**src/rtl/bcpu_defs_pkg.sv**
```systemverilog
// -----------------------------------------------------------------------------
// bcpu_defs
//   Shared definitions for the BCPU16 front end.
//   - Default widths of the fetch stage parameters.
//   - fb_kind_e: how a next-PC feedback word resolves (none / jump / repeat).
//   - fetch_fb_t: packed next-PC feedback bundle at the default widths, for
//     blocks that move feedback around as a single word.
//   - fb_decode(): priority decode of a feedback word (jump beats repeat).
// -----------------------------------------------------------------------------
package bcpu_defs;

  localparam int PC_WIDTH_DEFAULT           = 10;
  localparam int INSTR_WIDTH_DEFAULT        = 16;
  localparam int THREAD_INDEX_WIDTH_DEFAULT = 2;

  typedef enum logic [1:0] {
    FB_KIND_NONE   = 2'd0,  // no PC change, sequential advance stands
    FB_KIND_JUMP   = 2'd1,  // taken jump/call, target is the jump address
    FB_KIND_REPEAT = 2'd2   // re-execute the instruction at the feedback PC
  } fb_kind_e;

  typedef struct packed {
    logic                                  valid;
    logic [THREAD_INDEX_WIDTH_DEFAULT-1:0] thread;
    logic [PC_WIDTH_DEFAULT-1:0]           pc;
    logic                                  jmp_en;
    logic [PC_WIDTH_DEFAULT-1:0]           jmp_addr;
    logic                                  repeat_en;
  } fetch_fb_t;

  // Jump has priority over repeat when both are flagged.
  function automatic fb_kind_e fb_decode(input logic valid,
                                         input logic jmp_en,
                                         input logic repeat_en);
    fb_kind_e kind;
    kind = FB_KIND_NONE;
    if (valid) begin
      if (jmp_en) begin
        kind = FB_KIND_JUMP;
      end else if (repeat_en) begin
        kind = FB_KIND_REPEAT;
      end
    end
    return kind;
  endfunction

endpackage

```
**src/rtl/bcpu_thread_pc_regs.sv**
```systemverilog
// -----------------------------------------------------------------------------
// bcpu_thread_pc_regs
//   Per-thread program counter register file (1 << THREAD_INDEX_WIDTH entries).
//   Ports:
//     clk, rst_n        clock, synchronous active-low reset (all PCs -> RESET_PC)
//     rd_idx / rd_pc    asynchronous read port (thread being issued)
//     issue_wr_*        write port used by the issuing thread
//     fb_wr_*           write port used by feedback aimed at another thread
//   The fetch stage guarantees the two write ports never target the same entry
//   in one cycle (same-thread feedback is folded into the issue write). Should
//   they ever collide, the issue write takes precedence.
// -----------------------------------------------------------------------------
module bcpu_thread_pc_regs
  import bcpu_defs::*;
#(
  parameter int                PC_WIDTH           = PC_WIDTH_DEFAULT,
  parameter int                THREAD_INDEX_WIDTH = THREAD_INDEX_WIDTH_DEFAULT,
  parameter logic [PC_WIDTH-1:0] RESET_PC         = '0
) (
  input  logic                          clk,
  input  logic                          rst_n,
  input  logic [THREAD_INDEX_WIDTH-1:0] rd_idx,
  output logic [PC_WIDTH-1:0]           rd_pc,
  input  logic                          issue_wr_en,
  input  logic [THREAD_INDEX_WIDTH-1:0] issue_wr_idx,
  input  logic [PC_WIDTH-1:0]           issue_wr_pc,
  input  logic                          fb_wr_en,
  input  logic [THREAD_INDEX_WIDTH-1:0] fb_wr_idx,
  input  logic [PC_WIDTH-1:0]           fb_wr_pc
);

  localparam int NUM_THREADS = 1 << THREAD_INDEX_WIDTH;

  logic [PC_WIDTH-1:0] pc_q [NUM_THREADS];
  logic [PC_WIDTH-1:0] pc_d [NUM_THREADS];

  always_comb begin
    for (int i = 0; i < NUM_THREADS; i++) begin
      pc_d[i] = pc_q[i];
      if (fb_wr_en && (fb_wr_idx == THREAD_INDEX_WIDTH'(i))) begin
        pc_d[i] = fb_wr_pc;
      end
      if (issue_wr_en && (issue_wr_idx == THREAD_INDEX_WIDTH'(i))) begin
        pc_d[i] = issue_wr_pc;
      end
    end
  end

  always_ff @(posedge clk) begin
    for (int i = 0; i < NUM_THREADS; i++) begin
      if (!rst_n) begin
        pc_q[i] <= RESET_PC;
      end else begin
        pc_q[i] <= pc_d[i];
      end
    end
  end

  assign rd_pc = pc_q[rd_idx];

endmodule

```
**src/rtl/bcpu_fetch_stage.sv**
```systemverilog
// -----------------------------------------------------------------------------
// bcpu_fetch_stage
//   Barrel instruction fetch: one PC per hardware thread, strict round-robin
//   issue (one thread per CE cycle), synchronous program BRAM read, and
//   per-thread next-PC feedback from execute (jump, repeat, or sequential).
//   Ports:
//     CLK, RESET_N, CE          clock, synchronous active-low reset, enable
//     PROG_ADDR/RD_EN/DATA      program BRAM read port (1-cycle latency)
//     INSTR_OUT/PC_OUT/
//     THREAD_OUT/INSTR_VALID    fetched instruction to the decoder
//     FB_*                      next-PC feedback from the execute stage
// -----------------------------------------------------------------------------
module bcpu_fetch_stage
  import bcpu_defs::*;
#(
  parameter int                  PC_WIDTH           = PC_WIDTH_DEFAULT,
  parameter int                  INSTR_WIDTH        = INSTR_WIDTH_DEFAULT,
  parameter int                  THREAD_INDEX_WIDTH = THREAD_INDEX_WIDTH_DEFAULT,
  parameter logic [PC_WIDTH-1:0] RESET_PC           = '0
) (
  input  logic                          CLK,
  input  logic                          RESET_N,
  input  logic                          CE,
  output logic [PC_WIDTH-1:0]           PROG_ADDR,
  output logic                          PROG_RD_EN,
  input  logic [INSTR_WIDTH-1:0]        PROG_DATA,
  output logic [INSTR_WIDTH-1:0]        INSTR_OUT,
  output logic [PC_WIDTH-1:0]           PC_OUT,
  output logic [THREAD_INDEX_WIDTH-1:0] THREAD_OUT,
  output logic                          INSTR_VALID,
  input  logic                          FB_VALID,
  input  logic [THREAD_INDEX_WIDTH-1:0] FB_THREAD,
  input  logic [PC_WIDTH-1:0]           FB_PC,
  input  logic                          FB_JMP_EN,
  input  logic [PC_WIDTH-1:0]           FB_JMP_ADDR,
  input  logic                          FB_REPEAT
);

  // Round-robin pointer and decoder-facing output registers.
  logic [THREAD_INDEX_WIDTH-1:0] cur_q, cur_d;
  logic [PC_WIDTH-1:0]           pc_q, pc_d;
  logic [THREAD_INDEX_WIDTH-1:0] thread_q, thread_d;
  logic                          valid_q, valid_d;

  logic                          active;
  fb_kind_e                      fb_kind;
  logic                          fb_changes_pc;
  logic [PC_WIDTH-1:0]           fb_target;
  logic                          fb_to_cur;
  logic                          fb_wr_en;
  logic [PC_WIDTH-1:0]           rd_pc;
  logic [PC_WIDTH-1:0]           issue_pc;
  logic [PC_WIDTH-1:0]           issue_next_pc;

  bcpu_thread_pc_regs #(
    .PC_WIDTH           (PC_WIDTH),
    .THREAD_INDEX_WIDTH (THREAD_INDEX_WIDTH),
    .RESET_PC           (RESET_PC)
  ) u_pc_regs (
    .clk          (CLK),
    .rst_n        (RESET_N),
    .rd_idx       (cur_q),
    .rd_pc        (rd_pc),
    .issue_wr_en  (active),
    .issue_wr_idx (cur_q),
    .issue_wr_pc  (issue_next_pc),
    .fb_wr_en     (fb_wr_en),
    .fb_wr_idx    (FB_THREAD),
    .fb_wr_pc     (fb_target)
  );

  always_comb begin
    active        = CE & RESET_N;
    fb_kind       = fb_decode(FB_VALID, FB_JMP_EN, FB_REPEAT);
    fb_changes_pc = (fb_kind != FB_KIND_NONE);
    fb_target     = (fb_kind == FB_KIND_JUMP) ? FB_JMP_ADDR : FB_PC;

    // Feedback aimed at the thread issuing right now bypasses the register
    // file; its sequential successor is then written through the issue port,
    // so each thread sees at most one write per cycle.
    fb_to_cur     = fb_changes_pc && (FB_THREAD == cur_q);
    issue_pc      = fb_to_cur ? fb_target : rd_pc;
    issue_next_pc = issue_pc + PC_WIDTH'(1);
    fb_wr_en      = active && fb_changes_pc && !fb_to_cur;

    cur_d    = cur_q;
    pc_d     = pc_q;
    thread_d = thread_q;
    valid_d  = 1'b0;
    if (active) begin
      cur_d    = cur_q + THREAD_INDEX_WIDTH'(1);
      pc_d     = issue_pc;
      thread_d = cur_q;
      valid_d  = 1'b1;
    end
  end

  always_ff @(posedge CLK) begin
    if (!RESET_N) begin
      cur_q    <= '0;
      pc_q     <= '0;
      thread_q <= '0;
      valid_q  <= 1'b0;
    end else begin
      cur_q    <= cur_d;
      pc_q     <= pc_d;
      thread_q <= thread_d;
      valid_q  <= valid_d;
    end
  end

  // Outputs are forced quiet for as long as reset is asserted, not only
  // after the first reset edge.
  always_comb begin
    PROG_RD_EN  = active;
    PROG_ADDR   = RESET_N ? issue_pc : RESET_PC;
    INSTR_VALID = valid_q & RESET_N;
    INSTR_OUT   = INSTR_VALID ? PROG_DATA : '0;
    PC_OUT      = RESET_N ? pc_q : '0;
    THREAD_OUT  = RESET_N ? thread_q : '0;
  end

endmodule

```
**config.mk**
```make
export PLATFORM = asap7
export DESIGN_NAME = bcpu_fetch_stage
export DESIGN_NICKNAME = d
export VERILOG_FILES = /design/src/rtl/bcpu_defs_pkg.sv /design/src/rtl/bcpu_thread_pc_regs.sv /design/src/rtl/bcpu_fetch_stage.sv
export SDC_FILE = /design/constraint.sdc
export NUM_CORES = 1
export LEC_CHECK = 0
export BUFFER_PORTS_ARGS = -buffer_cell BUFx2_ASAP7_75t_R
export CAP_MARGIN = 20
export CORE_UTILIZATION = 55
export CORNER = TC
export CTS_CLUSTER_DIAMETER = 8
export DETAILED_ROUTE_END_ITERATION = 10
export PLACE_DENSITY = 0.81
export SLEW_MARGIN = 20
export SYNTH_ARGS = -nofsm -noshare
export SYNTH_HDL_FRONTEND = slang
export SYNTH_SLANG_ARGS = --single-unit
```
**constraint.sdc**
```tcl
# times in ps, capacitances in fF
create_clock -name CLK -period 400 [get_ports CLK]
set_input_delay 80 -clock CLK [delete_from_list [all_inputs] [get_ports CLK]]
set_output_delay 80 -clock CLK [all_outputs]
set_load 2 [all_outputs]
```
# After elaboration in Yosys (flattened, before gate mapping)
# Memory sizes are Yosys's and may differ from the RTL's. A register that Yosys moved wholly into a read port is not among the register bits.
# Cells that the tools add are included.
dict set report word_totals {
  register_bits 15
  ramBits 40
  output_inout_bits 40
  elab_cells 70
  memories 1
}
dict set report op_classes {
  addsub 2
  eq_ne 12
  muxes 26
  bitwise_logic 6
  n_reduce_logical 19
}
# memory depth word_bits read_ports rd_ports_with_merged_regs write_ports line
set mem_list {}
lappend mem_list {u_pc_regs.pc_q 4 10 1 1 4 bcpu_thread_pc_regs.sv:34} ;# logic [PC_WIDTH-1:0] pc_q [NUM_THREADS];
# op count
set ops {}
lappend ops {{two-way mux 10 bit} 16}
lappend ops {{two-way mux 16 bit} 1}
lappend ops {{two-way mux 2 bit} 6}
lappend ops {{logical AND 1 bit} 11}
lappend ops {{adder 10 x 1 -> 10 bit, second input constant} 1}
lappend ops {{equality test 2 bit, second input constant} 4}
lappend ops {{!= test 2 bit, second input constant} 4}
lappend ops {{AND reduction 2 bit} 4}
lappend ops {{equality test 2 x 1 -> 1 bit, second input constant} 3}
lappend ops {{zero test 2 bit} 2}
lappend ops {{OR 1 bit} 4}
lappend ops {{two-way mux 1 bit} 3}
lappend ops {{adder 2 x 1 -> 2 bit, second input constant} 1}
lappend ops {{AND 1 bit} 2}
lappend ops {{equality test 2 bit} 1}
lappend ops {{nonzero test 2 bit} 1}
lappend ops {{zero test 1 bit} 1}

# Depth between registers and ports, before layout
# Gate-level depths: netlist (run 1).
dict set report depth {
  ltp_word 11
  ltp_mapped 9
  mapped_depth_nobuf 7
}

# Hierarchy
# A second synthesis (run 1) with hierarchy kept.
dict set report hier_totals {
  hier_cells 491
  hier_area_um2 57.489
}
# mod instances cells_per_inst area_each_um2 seq_area_each_um2
set by_module_without_submodules {}
lappend by_module_without_submodules {bcpu_thread_pc_regs 1 302 36.683 11.664}
lappend by_module_without_submodules {bcpu_fetch_stage 1 189 20.806 4.374}

# Least setup slack after synthesis (run 1)
# No wires, ideal clock.
dict set report synth_path {
  path_type {register to register}
  start {reg cur_q[0]}
  end {mem u_pc_regs.pc_q[1][6] (netlist name)}
  setup_time_ps 20.1
  t_arrival_ps 333.7
  required_ps 379.9
  path_slack_ps 46.2
  stages_incl_launch_ff 9
  path_buffers 1
  period_less_slack_ps 353.8
  cell_sequence {DFFHQNx1 XNOR2x1 NOR3x1 OR3x1 OA211x2 BUFx6f OA211x2 XOR2x2 AO222x2}
}
# item line
set synth_lines {}
lappend synth_lines {{start: declaration} bcpu_fetch_stage.sv:40} ;# logic [THREAD_INDEX_WIDTH-1:0] cur_q, cur_d;
lappend synth_lines {{start signal: assignment} bcpu_fetch_stage.sv:105} ;# cur_q <= cur_d;
lappend synth_lines {{end: declaration} bcpu_thread_pc_regs.sv:34}

# Worst setup path in the final report (run 1)
dict set report layout_path {
  start {reg cur_q[1]}
  end {out PROG_ADDR[6]}
}
dict set report layout_between {
  elab_chain_len 4
}
# item line
set layout_lines {}
lappend layout_lines {{equality test 2 bit} bcpu_fetch_stage.sv:81} ;# fb_to_cur = fb_changes_pc && (FB_THREAD == cur_q);
lappend layout_lines {{logical AND 1 bit} bcpu_fetch_stage.sv:81}
lappend layout_lines {{two-way mux 10 bit} bcpu_fetch_stage.sv:82} ;# issue_pc = fb_to_cur ? fb_target : rd_pc;
lappend layout_lines {{two-way mux 10 bit} bcpu_fetch_stage.sv:116} ;# PROG_ADDR = RESET_N ? issue_pc : RESET_PC;
lappend layout_lines {{end: declaration} bcpu_fetch_stage.sv:24} ;# output logic [PC_WIDTH-1:0] PROG_ADDR,
# Every way passes these cells.

==> results_dict.tcl, run 1 <==
set metrics [dict create \
    cts_buffers 9 \
    drc 0 \
    ys.warnings.count 1 \
    dpl.hpwl_um 883 \
    antenna_left 0 \
    r2r_cells 8 \
    synthesis.area_um2 49.16 \
    wl_per_cell_um 2.155 \
    syn_avg_cell_area_um2 0.1235 \
    synth-seq-area-share_pct 33.81 \
    crit_type "register to output pin" \
    die_y_um 11.45 \
    grt-ovfl-total 0 \
    top_layer_used "M5" \
    io_pins 84 \
    required_ps 320 \
    holdCritPathClass "primary input to register" \
    first_pass_iters 4 \
    wl_m4_um 163 \
    clkSinkCount 57 \
    leakagePower_nw 59.95 \
    cts_hold_buffers 0 \
    syn-instance-count 398 \
    fin_ws_ps -2.947 \
    finalSetupViolCount 1 \
    areaGrowthSynthToFinish_pct 23.10 \
    min_to "pc_q[1]$_SDFFE_PN0P_" \
    drtIter0Drc 271 \
    grt_pass1_vias 3954 \
    multi_input_area_um2 27.60 \
    die_w_um 11.45 \
    route.m3.wl_um 609 \
    drive_gt1_share_pct 46.53 \
    max_stage_delay_ps 75 \
    final_common_cell "BUFx2" \
    regArea_um2 16.64 \
    post-route-util_pct 70.17 \
    timing.fmax_mhz 2482 \
    start_kind "register" \
    cts_tree "built" \
    nFillCells 459 \
    finalWirelength_um 1235 \
    placed_cells 545 \
    cts.root.buffer_cell "BUFx2" \
    grt_max_degree 46 \
    tns_ps -2.947 \
    die_area_um2 131.2 \
    syn_nets 442 \
    final_area_um2 60.52 \
    clk_latency_ps 64 \
    pwr-share-seq_pct 42.3 \
    placed_area_um2 57.20 \
    drt-m2-wl_um 393 \
    r2r-end "u_pc_regs.pc_q[1][6]$_SDFFCE_PN0P_" \
    grt_pass1_wl_um 1936 \
    cts_max_level 3 \
    ys_types 30 \
    final_cell_mix "BUFx2, INVx1, DFFHQNx1" \
    critPathArrivalTime_ps 323 \
    finalNetCount 544 \
    min_period_ps 402.9 \
    finalPower_mw 0.4467 \
    pwr_density_cell_mw_per_mm2 7382 \
    io_buffers 83 \
    slew_headroom_pct 65.57 \
    internal_power_mw 0.3111 \
    fp-row-count 34 \
    crit_chain "XNOR2x1, OR3x1, BUFx6f, OR2x2, OA21x2, AND2x2, BUFx3" \
    clock_power_share_pct 28.4 \
    reg2reg_from "cur_q[1]$_SDFFE_PN0P_" \
    critPathCaptureType "output pin" \
    switchingPower_mw 0.1356 \
    viasPerCell 7.464 \
    synth_seq_cells 57 \
    peakVddDrop_v 0.001976 \
    initial_core_util_pct 57.00 \
    outcome "finished, violations left" \
    ff2ff_setup_slack_ps 24 \
    worst_slew_pin_slew_ps 110.2 \
    pwr-share-comb_pct 29.3 \
    cp_max_fo 10 \
    core-area_um2 86.26 \
    period_share_pct 100.7 \
    gp_congestion 0.5679 \
    holdCritStartpoint "CE" \
    switching_share_pct 30.36 \
    hold_depth 3 \
    grtUsageTotal_pct 11.42 \
    via_count 4277 \
    fin_cells 573 \
    cts.clk_slew.worst_paths_ps 33 \
    final.setup_skew_ps 5.940 \
    drv_slew 0 \
    maxCapViolCount 0 \
    slowest_stage "DFFHQNx2" \
    hold_viol 0 \
    clock_path_buffers 2 \
    failed_checks "setup timing" \
    diodes 0 \
    rsz0062_at_grt "true" \
]
==> repair_timing <==
action                     CTS  global route
setup endpoints to repair    9            10
setup buffers                7             5
pin swaps                    3             6
gates resized for setup     11             8
==> per-stage QoR <==
stage / hold WS, ps / setup slack, ps
global route: 45.88 / -14.02
finish: 49.71 / -2.947
global placement: 65.28 / 16.38
floorplan: 63.71 / 46.20
CTS: 48.27 / -9.402
detailed placement: 66.37 / 13.28
==> sequential cells by signal (all words and copies together) (netlist names), named ones only <==
name / count
cur_q: 2
pc_q: 10
thread_q: 2
u_pc_regs.pc_q: 40
valid_q: 1
==> cell families (layout without fill, tap and decap cells) <==
| logic type | count (synthesis) | count (layout) | share of synthesized area (%) |
|---|---|---|---|
| DFF | 57 | 57 | 33.81 |
| AOI/OAI and AO/OA | 107 | 107 | 27.88 |
| buffers and inverters | 92 | 199 | 10.29 |
| xor gates and xnor gates | 11 | 11 | 3.648 |
| and+or+nand+nor | 131 | 131 | 24.38 |
==> layer usage <==
layer / track usage, % / vias up
M1: - / 1633
M2: 24.19 / 2179
M3: 23.31 / 380
M4: 3.457 / 85
M5: 4.726 / 0
M6: 0 / 0
M7: 0 / -
==> worst max-delay path by stage <==
stage	start	end	slack, ps	depth (start not counted)
6_report	cur_q[1]$_SDFFE_PN0P_	PROG_ADDR[6]	-3	7
5_1_grt	cur_q[1]$_SDFFE_PN0P_	PROG_ADDR[5]	-14	7
4_1_cts	cur_q[1]$_SDFFE_PN0P_	PROG_ADDR[6]	-9	7
3_5_place_dp	FB_THREAD[1]	u_pc_regs.pc_q[1][6]$_SDFFCE_PN0P_	13	8
3_3_place_gp	FB_THREAD[1]	u_pc_regs.pc_q[1][6]$_SDFFCE_PN0P_	16	8
2_1_floorplan	cur_q[0]$_SDFFE_PN0P_	u_pc_regs.pc_q[1][6]$_SDFFCE_PN0P_	46	8
==> cell usage after synthesis (all sizes together) <==
| library cell | n | area share [%] |
|---|---|---|
| AND5 | 1 | 0.24 |
| INV | 63 | 5.6 |
| XNOR2 | 4 | 1.4 |
| NAND2 | 24 | 4.3 |
| NOR3 | 5 | 1.6 |
| OR4 | 8 | 1.7 |
| BUF | 29 | 4.7 |
| DFFHQN | 57 | 34 |
| OA221 | 1 | 0.47 |
| OAI21 | 4 | 0.95 |
| OA211 | 24 | 5.7 |
| AO222 | 28 | 10 |
| AO22 | 4 | 1.1 |
| AND3 | 48 | 8.5 |
| OA22 | 1 | 0.30 |
| AO32 | 1 | 0.24 |
| AND4 | 1 | 0.21 |
| NOR2 | 8 | 1.4 |
| OR2 | 3 | 0.53 |
| AND2 | 21 | 3.7 |
| XOR2 | 7 | 2.3 |
| OR3 | 12 | 2.1 |
| AO221 | 8 | 2.4 |
| AOI21 | 2 | 0.47 |
| AO21 | 26 | 4.7 |
| OA21 | 8 | 1.7 |
==> power groups by stage <==
stage	clock network [mW]	logic, mW	registers [mW]
CTS	0.127	0.125	0.189
detailed placement	0	0.118	0.197
floorplan	0	0.0891	0.197
finish	0.127	0.131	0.189
global route	0.132	0.136	0.190
global placement	0	0.117	0.197
==> final cells by class <==
cell class	count	share of cell area [%]
timing repair buffer	120	16.43
multi-input combinational	249	45.60
clock buffer	13	2.289
sequential	57	27.49
clock inverter	3	0.3614
tap	68	3.276
inverter	63	4.553
==> worst max-delay path, delay by kind of cell (launching register included) <==
family                    cells  cell delay (ps)
DFF                           1               75
xor gates and xnor gates      1               33
AOI/OAI and AO/OA             1               21
and+or+nand+nor               3               83
buffers and inverters         2               45
(Power assumes the default switching activity.)
==> run 2, diff against run 1 <==
--- a/config.mk
+++ b/config.mk
@@ -7,11 +7,11 @@
 export LEC_CHECK = 0
 export BUFFER_PORTS_ARGS = -buffer_cell BUFx2_ASAP7_75t_R
 export CAP_MARGIN = 20
-export CORE_UTILIZATION = 55
+export CORE_UTILIZATION = 50
 export CORNER = TC
 export CTS_CLUSTER_DIAMETER = 8
 export DETAILED_ROUTE_END_ITERATION = 10
-export PLACE_DENSITY = 0.81
+export PLACE_DENSITY = 0.78
 export SLEW_MARGIN = 20
 export SYNTH_ARGS = -nofsm -noshare
 export SYNTH_HDL_FRONTEND = slang
==> constraint.sdc (replaced) <==
# times in ps, capacitances in fF
create_clock -name CLK -period 350 [get_ports CLK]
set_input_delay 70 -clock CLK [delete_from_list [all_inputs] [get_ports CLK]]
set_output_delay 70 -clock CLK [all_outputs]
set_load 2 [all_outputs]
==> run 2 against run 1 <==
Compared with the run above: non-clock buffer count is 27 higher; worst hold slack got worse by 3.2 ps; combinational power up 27%; global-route usage is 0.27 points lower; critical path type unchanged; power up 15%; the run still ends with setup timing unresolved; critical endpoint is now PROG_ADDR[8].
==> results_dict.tcl, run 2 (synthesis gave the netlist of run 1 again) <==
set metrics [dict create \
    cts_max_level 3 \
    finalWirelength_um 1285 \
    first_pass_iters 4 \
    placed_cells 572 \
    critPathCaptureType "output pin" \
    antenna_left 0 \
    final.setup_skew_ps 5.667 \
    wl_per_cell_um 2.131 \
    finalNetCount 571 \
    min_period_ps 389.5 \
    grt_max_degree 46 \
    drive_gt1_share_pct 49.34 \
    period_share_pct 111.3 \
    maxCapViolCount 0 \
    finalSetupViolCount 24 \
    start_kind "register" \
    holdCritPathClass "primary input to register" \
    path_buf_inv 3 \
    final_common_cell "BUFx2" \
    fin_ws_ps -39.55 \
    fin_cells 603 \
    grt_pass1_wl_um 1936 \
    crit_chain "XNOR2x1, NOR3x1, BUFx6f, BUFx6f, OR3x1, OA21x2, AND2x4, BUFx6f" \
    clk_latency_ps 65 \
    required_ps 280 \
    cp_top_family "simple AND/OR/NAND/NOR gates" \
    gp_congestion 0.5929 \
    place_ws_ps -17.85 \
    post-route-util_pct 66.82 \
    ff2ff_setup_slack_ps -15 \
    viasPerCell 7.315 \
    outcome "finished, violations left" \
    top_regs "u_pc_regs.pc_q x40, pc_q x10" \
    hold_viol 0 \
    multi_input_area_um2 27.95 \
    grtUsageTotal_pct 11.16 \
    die_y_um 11.92 \
    drc 0 \
    critPathArrivalTime_ps 320 \
    peakVddDrop_v 0.002476 \
    via_count 4411 \
    regArea_um2 16.62 \
    pwr_density_cell_mw_per_mm2 7989 \
    largest-register "u_pc_regs.pc_q" \
    dpl.hpwl_um 912.8 \
    worst_slew_pin_slew_ps 106.5 \
    initial_core_util_pct 51.18 \
    grt_pass1_vias 3875 \
    final_cell_mix "BUFx2, INVx1, DFFHQNx1" \
    diodes 0 \
    io_buffers 83 \
    cts.clk_slew.worst_paths_ps 30 \
    cp_max_fo 5 \
    largest_register_ffs 40 \
    cts_buffers 9 \
    timing.fmax_mhz 2567 \
    die_area_um2 142.0 \
    rsz0062_at_grt "true" \
    clkSinkCount 57 \
    clock_path_buffers 2 \
    slew_headroom_pct 66.71 \
    max_stage_delay_ps 64 \
    cts.root.buffer_cell "BUFx2" \
    drtIter0Drc 133 \
    cp_common_cell "BUFx6f" \
    drv_slew 0 \
    areaGrowthSynthToFinish_pct 30.55 \
    die_w_um 11.92 \
    nFillCells 520 \
    leakagePower_nw 66.72 \
    crit_type "register to output pin" \
    slowest_stage "DFFHQNx1" \
    fp-row-count 36 \
    io_pins 84 \
    grt-ovfl-total 0 \
    core-area_um2 96.05 \
    failed_checks "setup timing" \
    cts_tree "built" \
]
==> run 2: timing repair <==
item                       4_1_cts  5_1_grt
hold buffers                     0        0
cloned                           2        0
pin swaps                       14       24
gates resized for setup         26        6
setup endpoints to repair       10       34
setup buffers                   11        4
==> run 2: per-stage QoR <==
| step | TNS [ps] | total power [mW] | hold WS [ps] | instance area [µm²] |
|---|---|---|---|---|
| 4_1_cts | -352.8 | 0.5067 | 45.81 | 63.48 |
| 2_1_floorplan | -1.035 | 0.3265 | 63.71 | 49.16 |
| 3_5_place_dp | -212.9 | 0.3704 | 65.03 | 59.79 |
| 6_report | -416.5 | 0.5127 | 46.54 | 64.18 |
| 5_1_grt | -659.8 | 0.5261 | 45.43 | 64.18 |
| 3_3_place_gp | -129.5 | 0.3693 | 65.33 | 59.79 |
==> run 2: report_power, final <==
group,internal [mW],switching (mW),leakage [nW]
Clock,0.0592,0.0708,1.54
Combinational,0.0884,0.0780,52.6
Sequential,0.210,0.00626,12.6
==> run 2: routing by layer <==
layer / routed length, µm / track usage, %
M6: 0 / 0
M5: 37 / 3.444
M2: 443 / 25.14
M7: 0 / 0
M4: 215 / 4.569
M3: 589 / 21.45
==> run 2: worst paths after layout <==
| check | from | to | cells past startpoint |
|---|---|---|---|
| min | CE | valid_q$_SDFF_PN0_ | 4 |
| max | cur_q[1]$_SDFFE_PN0P_ | PROG_ADDR[8] | 8 |
| max reg2reg | register | u_pc_regs.pc_q[0][6]$_SDFFCE_PN0P_ | 9 |
| min reg2reg | pc_q[1]$_SDFFE_PN0P_ | pc_q[1]$_SDFFE_PN0P_ | 2 |
==> run 2: final cells by class <==
cell class              count  share of cell area (%)
clock buffers              14                   2.067
clock inverters             1                  0.1136
inverters                  63                   4.316
multi-input cells         249                   43.55
flip-flops and latches     57                   25.90
well taps                  72                   3.271
repair buffers            147                   20.79
==> run 2: tightest hold or removal path, stage by stage <==
cell	delay, ps
BUFx2	16
NAND2x1	12
BUFx3	22
INVx1	8
==> run 3, diff against run 2 <==
--- a/config.mk
+++ b/config.mk
@@ -7,7 +7,7 @@
 export LEC_CHECK = 0
 export BUFFER_PORTS_ARGS = -buffer_cell BUFx2_ASAP7_75t_R
 export CAP_MARGIN = 20
-export CORE_UTILIZATION = 50
+export CORE_UTILIZATION = 51
 export CORNER = TC
 export CTS_CLUSTER_DIAMETER = 8
 export DETAILED_ROUTE_END_ITERATION = 10
@@ -15,4 +15,6 @@
 export SLEW_MARGIN = 20
 export SYNTH_ARGS = -nofsm -noshare
 export SYNTH_HDL_FRONTEND = slang
+export SYNTH_HIERARCHICAL = 1
+export SYNTH_MINIMUM_KEEP_SIZE = 0
 export SYNTH_SLANG_ARGS = --single-unit
==> run 3 against run 2 <==
Compared with the run above: the run still ends with setup timing unresolved; global-route usage grew 0.64 points; routed wire length is 23% higher; sequential power down 4%; first-iteration DRC count grew 39%; worst hold slack worse by 18 ps; clock skew increased by 2.7 ps; register-to-register slack got worse by 73 ps; final cell count is 18% higher.
==> results_dict.tcl, run 3 <==
set metrics [dict create \
    grt_pass1_wl_um 2447 \
    synth_top_area_share_pct 27.90 \
    wl_m4_um 191 \
    final_common_cell "BUFx2" \
    multi_input_area_um2 35.94 \
    pwr_density_cell_mw_per_mm2 7259 \
    drtIter0Drc 185 \
    period_share_pct 126.6 \
    wl_per_cell_um 2.237 \
    antenna_left 0 \
    largest-register "u_pc_regs/pc_q" \
    synth_common_cells "AO21x1, DFFHQNx1, AND3x1, INVx1, OA211x2" \
    grt_pass1_vias 4964 \
    nFillCells 545 \
    start_kind "register" \
    timing.fmax_mhz 2257 \
    post-route-util_pct 65.80 \
    ff2ff_setup_slack_ps -88 \
    cts.root.buffer_cell "BUFx2" \
    maxCapViolCount 0 \
    r2r-end "u_pc_regs/pc_q[1][9]$_SDFFCE_PN0P_" \
    first_pass_iters 4 \
    holdCritStartpoint "CE" \
    hold_viol 0 \
    critPathArrivalTime_ps 373 \
    synthFlopType "DFFHQNx1" \
    fp-row-count 39 \
    cts_tree "built" \
    leakagePower_nw 77.88 \
    io_pins 84 \
    synth_seq_cells 55 \
    critPathCaptureType "output pin" \
    clock_path_buffers 2 \
    syn-instance-count 491 \
    finalNetCount 674 \
    die_w_um 12.62 \
    slew_headroom_pct 65.59 \
    hold_depth 2 \
    yosysMostFrequentCell "AO21x1" \
    synth-seq-area-share_pct 27.90 \
    die_area_um2 159.2 \
    ys_types 33 \
    dpl.hpwl_um 1150 \
    holdCritPathClass "primary input to register" \
    outcome "finished, violations left" \
    cp_max_fo 5 \
    required_ps 280 \
    tns_ps -2241 \
    grt-ovfl-total 0 \
    rsz0062_at_grt "true" \
    synthTopCellsByArea "DFFHQNx1, AO21x1, OA211x2, AND3x1, NAND2x1" \
    final_cell_mix "BUFx2, BUFx3, AO21x1" \
    synthesis.area_um2 57.49 \
    min_period_ps 443.1 \
    r2r_cells 14 \
    via_count 5363 \
    crit_type "register to output pin" \
    die_y_um 12.62 \
    gp_congestion 0.6037 \
    areaGrowthSynthToFinish_pct 27.57 \
    syn_nets 535 \
    min_to "valid_q$_SDFF_PN0_" \
    regArea_um2 16.04 \
    cts_hold_buffers 0 \
    finalPower_mw 0.5324 \
    clkSinkCount 55 \
    reg2reg_from "cur_q[1]$_SDFFE_PN0P_" \
    cts.clk_slew.worst_paths_ps 53 \
    worst_slew_pin_slew_ps 110.1 \
    synth_top_area_cell "DFFHQNx1" \
    drt-m2-wl_um 519 \
    ys.warnings.count 33 \
    final.setup_skew_ps 8.349 \
    drv_slew 0 \
    grtUsageTotal_pct 11.80 \
    ys_async_sr_fraction_pct 0 \
    cts_max_level 2 \
    clk_latency_ps 64 \
    diodes 0 \
    syn_avg_cell_area_um2 0.1171 \
    grt_max_degree 76 \
    core-area_um2 111.5 \
    finalSetupViolCount 41 \
    finalWirelength_um 1586 \
    viasPerCell 7.564 \
    failed_checks "setup timing" \
    largest_register_ffs 40 \
    fin_ws_ps -93.15 \
    peakVddDrop_v 0.004230 \
    route.m3.wl_um 802 \
    cts_buffers 5 \
    io_buffers 83 \
    top_regs "u_pc_regs/pc_q x40, pc_q x10" \
    drive_gt1_share_pct 51.35 \
    drc 0 \
    initial_core_util_pct 51.58 \
]
## run 3: changes by cell type in the layout (fill, tap and decap cells not counted), sizes merged, moves of 14 or more
cell   before  now
AND2       21   35
BUF       161  184
INV        64   47
AO222      28    0
AOI21       2   20
AO21       26   74
OA211      24   42
## run 3: cell families after synthesis
group	share of synthesized area (%)
AO/OA/AOI/OAI	31.07
XOR/XNOR	3.398
buffers and inverters	10.35
flip-flops	27.90
AND/OR/NAND/NOR	27.29
## run 3: what timing repair did
action / in CTS / in global routing
gates cloned: 1 / 0
pin swaps: 21 / 9
setup endpoints to repair: 38 / 44
resized for setup: 30 / 11
setup buffers: 15 / 3
## run 3: how the worst max path moves through the flow
stage	start	end	slack (ps)	depth (start not counted)
finish	cur_q[1]$_SDFFE_PN0P_	PROG_ADDR[6]	-93	11
global route	cur_q[1]$_SDFFE_PN0P_	PROG_ADDR[6]	-102	11
CTS	cur_q[1]$_SDFFE_PN0P_	PROG_ADDR[4]	-82	11
detailed placement	cur_q[1]$_SDFFE_PN0P_	u_pc_regs/pc_q[1][9]$_SDFFCE_PN0P_	-55	13
global placement	cur_q[1]$_SDFFE_PN0P_	u_pc_regs/pc_q[1][9]$_SDFFCE_PN0P_	-51	12
floorplan	cur_q[1]$_SDFFE_PN0P_	u_pc_regs/pc_q[1][9]$_SDFFCE_PN0P_	-75	13
## run 3: critical path: stages, from the launching register on
cell and delay [ps]:
DFFHQNx1 68, INVx2 19, BUFx6f 22, BUFx12f 18, NAND2x2 8, OA211x2 37, AO21x1 24, OA31x2 27
AO21x1 27, BUFx3 22, AND2x4 18, BUFx6f 17
## run 3: layout make-up
class | instances | share of cell area [%]
sequential | 55 | 21.87
clock buffer | 7 | 1.193
timing repair buffer | 177 | 21.75
multi-input combinational | 345 | 49.01
inverter | 46 | 2.922
clock inverter | 1 | 0.1590
tap | 78 | 3.101
## run 3: report_power, final
group | leakage, nW | internal (mW) | switching (mW) | total, mW
Clock | 1.28 | 0.0478 | 0.0645 | 0.112
Sequential | 12.2 | 0.201 | 0.00724 | 0.208
Combinational | 64.4 | 0.111 | 0.101 | 0.212
## run 3: metal layers
metal	vias up	track usage (%)	part of all wire (%)
M1	2026	-	-
M2	2782	25.50	33
M3	460	25.51	51
M4	93	2.541	12
M5	2	3.517	4.5
M6	0	0	0
M7	-	0	0
## run 3: per-stage QoR
stage	instances	hold slack, ps	worst slack [ps]	cell area [µm²]
after floorplan	491	66.31	-75.27	57.65
after global placement	682	67.41	-51.05	69.08
after detailed placement	682	67.47	-55.08	69.08
after CTS	706	28.10	-82.03	72.48
after global routing	709	26.56	-101.7	73.34
final	709	28.51	-93.15	73.34
